--- src/rtl/grng_hat_sched.sv ---
// grng_hat_sched
// Request scheduler and sequencer for the multihat Gaussian sample pipeline.
// Shares one fixed-latency, non-stallable hat multiplier pipeline between NREQ
// consumers. Uniform words from the URNG are issued one per cycle at most. Each
// issued word carries its requester ID through a tag shift register that matches
// the pipeline latency. The pipeline result is captured into a result FIFO
// together with that ID. A credit rule (FIFO occupancy + tags in flight <
// FDEPTH) means the FIFO can never overflow, so the pipeline never has to stall.
//
// Ports
//   i_clk          single clock, all logic on posedge
//   i_reset        synchronous active-low reset (0 = reset)
//   i_req          level request per consumer, held until its ack bit is seen
//   o_ack          one-hot, one-cycle grant pulse (the sample has been issued)
//   i_urng_valid   i_urng_data is valid
//   i_urng_data    32-bit uniform random word
//   o_urng_ready   word consumed this cycle (same as issue)
//   o_hat_in       hat pipeline input
//   i_hat_out      hat pipeline output, LAT edges after o_hat_in
//   o_out_valid    result FIFO not empty
//   i_out_ready    consumer accepts the head sample
//   o_out_data     Gaussian sample at the FIFO head
//   o_out_id       requester ID of the head sample
//   o_busy         any tag in flight or FIFO not empty
module grng_hat_sched #(
  parameter int unsigned NREQ   = 4,
  parameter int unsigned LAT    = 3,
  parameter int unsigned FDEPTH = 4,
  parameter int unsigned IDW    = (NREQ > 1) ? $clog2(NREQ) : 1
) (
  input  logic            i_clk,
  input  logic            i_reset,
  input  logic [NREQ-1:0] i_req,
  output logic [NREQ-1:0] o_ack,
  input  logic            i_urng_valid,
  input  logic [31:0]     i_urng_data,
  output logic            o_urng_ready,
  output logic [31:0]     o_hat_in,
  input  logic [15:0]     i_hat_out,
  output logic            o_out_valid,
  input  logic            i_out_ready,
  output logic [15:0]     o_out_data,
  output logic [IDW-1:0]  o_out_id,
  output logic            o_busy
);

  localparam int unsigned PW  = (FDEPTH > 1) ? $clog2(FDEPTH) : 1;
  localparam int unsigned CW  = $clog2(FDEPTH + 1);
  localparam int unsigned IFW = $clog2(LAT + 1);

  // Tag pipeline: one {valid, id} entry per hat pipeline stage.
  logic [LAT-1:0] r_tag_valid;
  logic [IDW-1:0] r_tag_id [LAT];

  // Issue-side state.
  logic [31:0]    r_last_word;
  logic [IDW-1:0] r_last_grant;

  // Result FIFO.
  logic [15:0]    r_fifo_data [FDEPTH];
  logic [IDW-1:0] r_fifo_id   [FDEPTH];
  logic [PW-1:0]  r_head;
  logic [PW-1:0]  r_tail;
  logic [CW-1:0]  r_count;

  logic [IFW-1:0] w_inflight;
  logic           w_credit_ok;
  logic           w_issue;
  logic [IDW-1:0] w_winner;
  logic [IDW-1:0] w_cand;
  logic           w_found;
  logic           w_push;
  logic           w_pop;

  function automatic logic [PW-1:0] ptr_inc(input logic [PW-1:0] ptr);
    if (32'(ptr) == FDEPTH - 1) begin
      return '0;
    end
    return ptr + PW'(1);
  endfunction

  // Exact count of valid tags; a popcount keeps it correct across resets.
  always_comb begin
    w_inflight = '0;
    for (int unsigned i = 0; i < LAT; i++) begin
      w_inflight = w_inflight + IFW'(r_tag_valid[i]);
    end
  end

  // Registered values only: a pop this cycle does not free a credit until next cycle,
  // which keeps o_ack/o_urng_ready independent of i_out_ready.
  assign w_credit_ok = (32'(r_count) + 32'(w_inflight)) < FDEPTH;

  // Round-robin: search starts one past the last grant and wraps modulo NREQ.
  always_comb begin
    w_winner = '0;
    w_cand   = '0;
    w_found  = 1'b0;
    for (int unsigned k = 1; k <= NREQ; k++) begin
      w_cand = IDW'((32'(r_last_grant) + k) % NREQ);
      if (!w_found && i_req[w_cand]) begin
        w_found  = 1'b1;
        w_winner = w_cand;
      end
    end
  end

  assign w_issue = i_urng_valid & w_found & w_credit_ok;

  always_comb begin
    o_ack = '0;
    if (w_issue) begin
      o_ack[w_winner] = 1'b1;
    end
  end

  assign o_urng_ready = w_issue;
  // Hold the previous word when idle so the pipeline's mixing bits stay stable.
  assign o_hat_in     = w_issue ? i_urng_data : r_last_word;

  always_ff @(posedge i_clk) begin
    if (!i_reset) begin
      r_last_word  <= '0;
      r_last_grant <= IDW'(NREQ - 1);
    end else if (w_issue) begin
      r_last_word  <= i_urng_data;
      r_last_grant <= w_winner;
    end
  end

  // Clearing the valid bits is what discards samples already in the hat pipeline.
  always_ff @(posedge i_clk) begin
    if (!i_reset) begin
      r_tag_valid <= '0;
    end else begin
      r_tag_valid[0] <= w_issue;
      for (int unsigned i = 1; i < LAT; i++) begin
        r_tag_valid[i] <= r_tag_valid[i-1];
      end
    end
  end

  // IDs are only meaningful alongside a valid bit, so they need no reset.
  always_ff @(posedge i_clk) begin
    r_tag_id[0] <= w_winner;
    for (int unsigned i = 1; i < LAT; i++) begin
      r_tag_id[i] <= r_tag_id[i-1];
    end
  end

  assign w_push = r_tag_valid[LAT-1];
  assign w_pop  = o_out_valid & i_out_ready;

  always_ff @(posedge i_clk) begin
    if (w_push) begin
      r_fifo_data[r_tail] <= i_hat_out;
      r_fifo_id[r_tail]   <= r_tag_id[LAT-1];
    end
  end

  always_ff @(posedge i_clk) begin
    if (!i_reset) begin
      r_head  <= '0;
      r_tail  <= '0;
      r_count <= '0;
    end else begin
      if (w_push) begin
        r_tail <= ptr_inc(r_tail);
      end
      if (w_pop) begin
        r_head <= ptr_inc(r_head);
      end
      unique case ({w_push, w_pop})
        2'b10:   r_count <= r_count + CW'(1);
        2'b01:   r_count <= r_count - CW'(1);
        default: r_count <= r_count;
      endcase
    end
  end

  assign o_out_valid = (r_count != '0);
  assign o_out_data  = r_fifo_data[r_head];
  assign o_out_id    = r_fifo_id[r_head];
  assign o_busy      = (w_inflight != '0) | o_out_valid;

endmodule

--- config.mk ---
export PLATFORM = asap7
export DESIGN_NAME = grng_hat_sched
export DESIGN_NICKNAME = d
export VERILOG_FILES = /design/src/rtl/grng_hat_sched.sv
export SDC_FILE = /design/constraint.sdc
export NUM_CORES = 1
export LEC_CHECK = 0
export BUFFER_PORTS_ARGS = -buffer_cell BUFx2_ASAP7_75t_R
export CORE_MARGIN = 1
export CORE_UTILIZATION = 30
export CORNER = BC
export DETAILED_ROUTE_END_ITERATION = 16
export SLEW_MARGIN = 20
export SYNTH_ARGS = -nofsm -noshare
export SYNTH_HDL_FRONTEND = slang
export SYNTH_SLANG_ARGS = --single-unit
--- constraint.sdc ---
# times in ps, capacitances in fF
create_clock -name i_clk -period 370 [get_ports i_clk]
set_input_delay 74 -clock i_clk [delete_from_list [all_inputs] [get_ports i_clk]]
set_output_delay 74 -clock i_clk [all_outputs]
set_load 10 [all_outputs]
# Word-level counts from Yosys, hierarchy flattened
# Memory sizes are Yosys's and may differ from the RTL's. A register that Yosys moved wholly into a read port is not among the register bits.
# Index checks and enable logic that the tools add are counted.
# Widths: inputs -> output; s select.
[word_totals] ff_bits=44 latchBits=0 ramBits=78 mem_bits_ro=0 elab_cells=82 n_memories=3
[op_classes] n_addsub=11 multipliers=0 div_mod_pow=0 order_cmp=7 eq_ne=4 shifts=0 muxes=37 bitwise=4 n_reduce_logical=10
[mem_list] name="r_fifo_data" words=4 width=16 rd=1 rd_ports_with_merged_regs=1 write_ports=1 line_no="60" source="logic [15:0] r_fifo_data [FDEPTH];"
[mem_list] name="r_fifo_id" words=4 width=2 rd=1 rd_ports_with_merged_regs=1 write_ports=1 line_no="61" source="logic [IDW-1:0] r_fifo_id [FDEPTH];"
[mem_list] name="r_tag_id" words=3 width=2 rd=3 rd_ports_with_merged_regs=0 write_ports=3 line_no="53" source="logic [IDW-1:0] r_tag_id [LAT];"
[op_table] op="$mux 32" n=1
[op_table] op="$mux 2" n=12
[op_table] op="$mux 1" n=17
[op_table] op="$lt 2x3->1 const B" n=5
[op_table] op="$add 2x1->2 const B" n=4
[op_table] op="$bmux 1 s2" n=4
[op_table] op="$eq 2x2->1 const B" n=3
[op_table] op="$pmux 3 s2" n=1
[op_table] op="$add 2x2->2 const B" n=2
[op_table] op="$add 3x2->4" n=1
[op_table] op="$logic_and 1x1->1" n=4
[op_table] op="$lt 4x3->1 const B" n=1
[op_table] op="$mux 4" n=1
[op_table] op="$reduce_bool 2->1" n=2
[op_table] op="$add 3x1->3 const B" n=1
[op_table] op="$and 1x1->1" n=3
[op_table] op="$logic_not 1->1" n=3
[op_table] op="$reduce_bool 3->1" n=1
[op_table] op="$sub 3x1->3 const B" n=1
[op_table] op="$add 1x1->2" n=1
[op_table] op="$add 2x1->2" n=1
[op_table] op="$demux 1 s2" n=1
[op_table] op="$eq 2x1->1 const B" n=1
[op_table] op="$ge 2x1->1 const B" n=1
[op_table] op="$or 1x1->1" n=1

# Longest topological paths before layout
[logic_depth] ltp_word=18 depth_mapped=8

# Worst setup path after synthesis
# No wires, ideal clock.
[synth_path] path_type="input-to-output" start="in i_req[3]" end="out o_ack[0]" t_arrival_ps=254.1 required_ps=296.0 slack_ps=41.9 stages=7 path_cell_list="BUFx6f -> OR4x1 -> OA211x2 -> BUFx6f -> NAND2x2 -> INVx1 -> OA211x2"
[synth_rtl] item="start: declaration" line_no="33" source="input logic [NREQ-1:0] i_req,"
[synth_rtl] item="$bmux 1 s2" line_no="101" source="if (!w_found && i_req[w_cand]) begin"
[synth_rtl] item="$mux 1 (implied by the code)" line_no="101"
[synth_rtl] item="$mux 1" line_no="101"
[synth_rtl] item="$logic_not 1->1" line_no="101"
[synth_rtl] item="$logic_and 1x1->1" line_no="101"
[synth_rtl] item="$mux 1" line_no="101"
[synth_rtl] item="$logic_not 1->1" line_no="101"
[synth_rtl] item="$logic_and 1x1->1" line_no="101"
[synth_rtl] item="$mux 1" line_no="101"
[synth_rtl] item="$logic_not 1->1" line_no="101"
[synth_rtl] item="$logic_and 1x1->1" line_no="101"
[synth_rtl] item="$mux 1 (*)" line_no="101"
[synth_rtl] item="$and 1x1->1 (*) (2 in a row)" line_no="108" source="assign w_issue = i_urng_valid & w_found & w_credit_ok;"
[synth_rtl] item="via o_urng_ready" line_no="37" source="output logic o_urng_ready,"
[synth_rtl] item="$mux 4 (*)" line_no="112" source="if (w_issue) begin"
[synth_rtl] item="end: declaration" line_no="34" source="output logic [NREQ-1:0] o_ack,"
# Mark *: on every way through the listed nets, which the timed path passes. The rest lies on a longest branch. The select of a mux whose other input is x is not followed.

# Worst setup path in the final report
[layout_path] start="reg r_count[0]" end="out o_ack[3]"
[layout_between] elab_chain_len=4
[layout_rtl] item="start: declaration" line_no="64" source="logic [CW-1:0] r_count;"
[layout_rtl] item="start signal: assignment" line_no="174" source="2'b10: r_count <= r_count + CW'(1);"
[layout_rtl] item="start signal: assignment" line_no="175" source="2'b01: r_count <= r_count - CW'(1);"
[layout_rtl] item="start signal: assignment" line_no="176" source="default: r_count <= r_count;"
[layout_rtl] item="$add 3x2->4" line_no="92" source="assign w_credit_ok = (32'(r_count) + 32'(w_inflight)) < FDEPTH;"
[layout_rtl] item="$lt 4x3->1" line_no="92"
[layout_rtl] item="$and 1x1->1" line_no="108"
[layout_rtl] item="$mux 4" line_no="112"
# No other way between the ends.

==> results.json <==
{
  "p_comb_share_pct": 26.9,
  "hpwl_mm": 1.06,
  "cp-start-kind": "register",
  "clkTransAtPathRegs_ps": 11,
  "max_slew_margin_pct": 60.6,
  "cts_resized": 0,
  "synth_fp_nets": 718,
  "hp-class": "reg -> reg",
  "die_area_sq_um": 347,
  "period_needed_ps": 353,
  "yosys_warnings": 2,
  "worstPathRequired_ps": 296,
  "p_per_area_nw_per_um2": 17700,
  "synth_xor_area_share_pct": 0.774,
  "synthArstFlopShare_pct": 0,
  "critPathLaunch": "r_count[0]",
  "synthTopCellsByArea": "DFFHQNx1 (44%), AO21x1 (13%), OA211x2 (7.6%), NOR2x1 (7.2%), OA21x2 (7.1%)",
  "initial_utilization_pct": 30.4,
  "finalClockSkew_ps": 3.43,
  "hold_buffers": 0,
  "synth_compound_area_share_pct": 29.9,
  "grt_usage_pct": 5.66,
  "drt-vias-per-instance": 6.40,
  "post_synth_fa_ha_maj_area_fraction_pct": 0,
  "clkPwrFrac_pct": 37.7,
  "dp_slack_ps": 37.3,
  "synth_cells": 662,
  "intPower_uw": 1200,
  "status": "finished, final reports clean",
  "yosysMostFrequentCell": "DFFHQNx1",
  "cts.sinks": 124,
  "hold_viol": 0,
  "drv_slew": 0,
  "hold_start": "r_tag_id[0][1]",
  "synth_seq_cells": 124,
  "rsz0062_at_grt": "false",
  "crit_fanout": 35,
  "ys_top_cells_by_count": "DFFHQNx1 (124), AO21x1 (120), INVx1 (90)",
  "antenna_left": 0,
  "final_util_pct": 35.8,
  "setup_viol": 0,
  "synth_top_cell_by_area": "DFFHQNx1",
  "dr_total_vias": 5692,
  "clock_latency_ps": 61,
  "critPathKind": "reg -> out",
  "p_leak_uw": 0.0598,
  "cts_made_buffers": 17,
  "synth_area_sq_um": 82.9,
  "routabilityCongestion": 0.530,
  "htree_levels": 4,
  "first_iter_violations": 146,
  "port_buffers": 112,
  "r2r-start": "r_tag_valid[2]",
  "power_uw": 1730,
  "clockBufferDepth": 2,
  "rows": 61,
  "worst_setup_path_end_kind": "output pin",
  "fin_crit_sh_pct": 95.4,
  "synth_comb_area_leader": "compound AO/OA/AOI/OAI gates",
  "core_region_area_sq_um": 273,
  "grt_pass1_wl_mm": 2.51,
  "seq_area_frac_synth_pct": 43.6,
  "synthSimpleGateAreaFrac_pct": 15.9,
  "final_nets": 812,
  "netSwitchingPower_uw": 525,
  "peakVddDrop_mv": 7.96,
  "cap_violations": 0,
  "multi_input_area_sq_um": 38.7,
  "setup_ws_ps": 16.9,
  "cts_tree": "built",
  "setup_tns_ps": 0,
  "wl_per_cell_um": 1.79,
  "syn_area_per_cell_sq_um": 0.125,
  "dieWidth_um": 18.6,
  "tightestPinTransition_ps": 126,
  "synthFlopType": "DFFHQNx1",
  "regArea_sq_um": 36.2,
  "synth_top_area_share_pct": 43.6,
  "diodes": 0,
  "fillers": 1327,
  "grt_max_degree": 45,
  "cp.arrival_ps": 279,
  "switching_share_pct": 30.4,
  "synth.distinct_cells": 27,
  "wl_mm": 1.59,
  "die_h_um": 18.6,
  "grt_pass1_vias": 5173,
  "postCtsSetupRepairBufs": 0,
  "synthToLayoutAreaGrowth_pct": 18.0,
  "cts_root_buffer": "BUFx4",
  "clock.fmax_ghz": 2.83,
  "drc": 0,
  "ff2ff_setup_slack_ps": 143,
  "first_pass_iters": 3,
  "p_seq_share_pct": 35.4,
  "grt-ovfl-total": 0,
  "layout-drive-gt1-share_pct": 37.5,
  "io_pins": 113
}
[path summary, 6_finish.rpt]
check | end | cells past startpoint
worst max-delay path | o_ack[3] | 6
worst min-delay path | r_tag_id[0][3] | 1
worst max register to register | r_fifo_data[3][10] | 5
worst min register to register | r_tag_id[0][3] | 1
[registers in the layout, summed over array words and instances, names as in the netlist, named ones only]
signal / flops
r_fifo_data: 64
r_last_word: 32
r_fifo_id: 8
r_tag_id: 6
r_count: 3
r_tag_valid: 3
r_head: 2
r_last_grant: 2
r_tail: 2
[per-layer routing]
layer  global-route usage [%]  vias to the layer above  wire [um]
M4                       3.96                       39        194
M2                       13.6                     3021        719
M1                          -                     2380          -
M6                          0                        0          0
M3                       9.25                      252        641
M7                          0                        -          0
M5                       1.37                        0         38
[cell usage in the layout, fill, tap and decap left out, types with 2 or more instances in the layout]
| master | instances |
|---|---|
| DFFHQNx1 | 123 |
| AO21x1 | 120 |
| BUFx2 | 116 |
| INVx1 | 90 |
| NOR2x1 | 68 |
| OA21x2 | 58 |
| OA211x2 | 54 |
| NAND2x1 | 47 |
| BUFx10 | 16 |
| AND3x1 | 11 |
| AND2x2 | 8 |
| BUFx3 | 8 |
| OR3x1 | 6 |
| BUFx12 | 5 |
| OR2x2 | 4 |
| BUFx6f | 4 |
| AO22x1 | 3 |
| OAI21x1 | 3 |
| AOI21x1 | 2 |
| AO221x1 | 2 |
| AND4x1 | 2 |
| XOR2x2 | 2 |
| OA31x2 | 2 |
| XNOR2x2 | 2 |
| BUFx4f | 2 |
| BUFx24 | 2 |
[kinds of logic after synthesis]
family	count (synthesis)
DFF	124
buffers and inverters	139
xor gates and xnor gates	4
AOI/OAI and AO/OA	246
and+or+nand+nor	149
[area by class of cell]
cell class | instances | share of cell area, %
inverters | 90 | 4.03
well taps | 122 | 3.64
clock buffers | 30 | 6.07
multi-input cells | 399 | 39.5
flip-flops and latches | 124 | 37.0
clock inverters | 1 | 0.0745
repair buffers | 124 | 9.66
[per-stage QoR]
stage	hold slack, ps	cell area [sq um]	std cells
2_1_floorplan	28.2	82.9	662
3_3_place_gp	28.3	91.8	859
3_5_place_dp	28.4	91.8	859
4_1_cts	27.1	97.8	890
5_1_grt	26.3	97.8	890
6_report	27.3	97.8	890
[critical path, stage by stage, from the launching register on]
cell and delay, ps:
DFFHQNx1 57, OA21x2 25, OA211x2 23, BUFx3 34
AND3x1 31, AND2x2 18, BUFx2 25
[power groups by stage]
stage	combinational [uW]	clock (uW)	sequential, uW
2_1_floorplan	389	0	621
3_3_place_gp	468	0	627
3_5_place_dp	468	0	627
4_1_cts	470	659	613
5_1_grt	483	676	615
6_report	466	652	613
(Power assumes the default switching activity.)
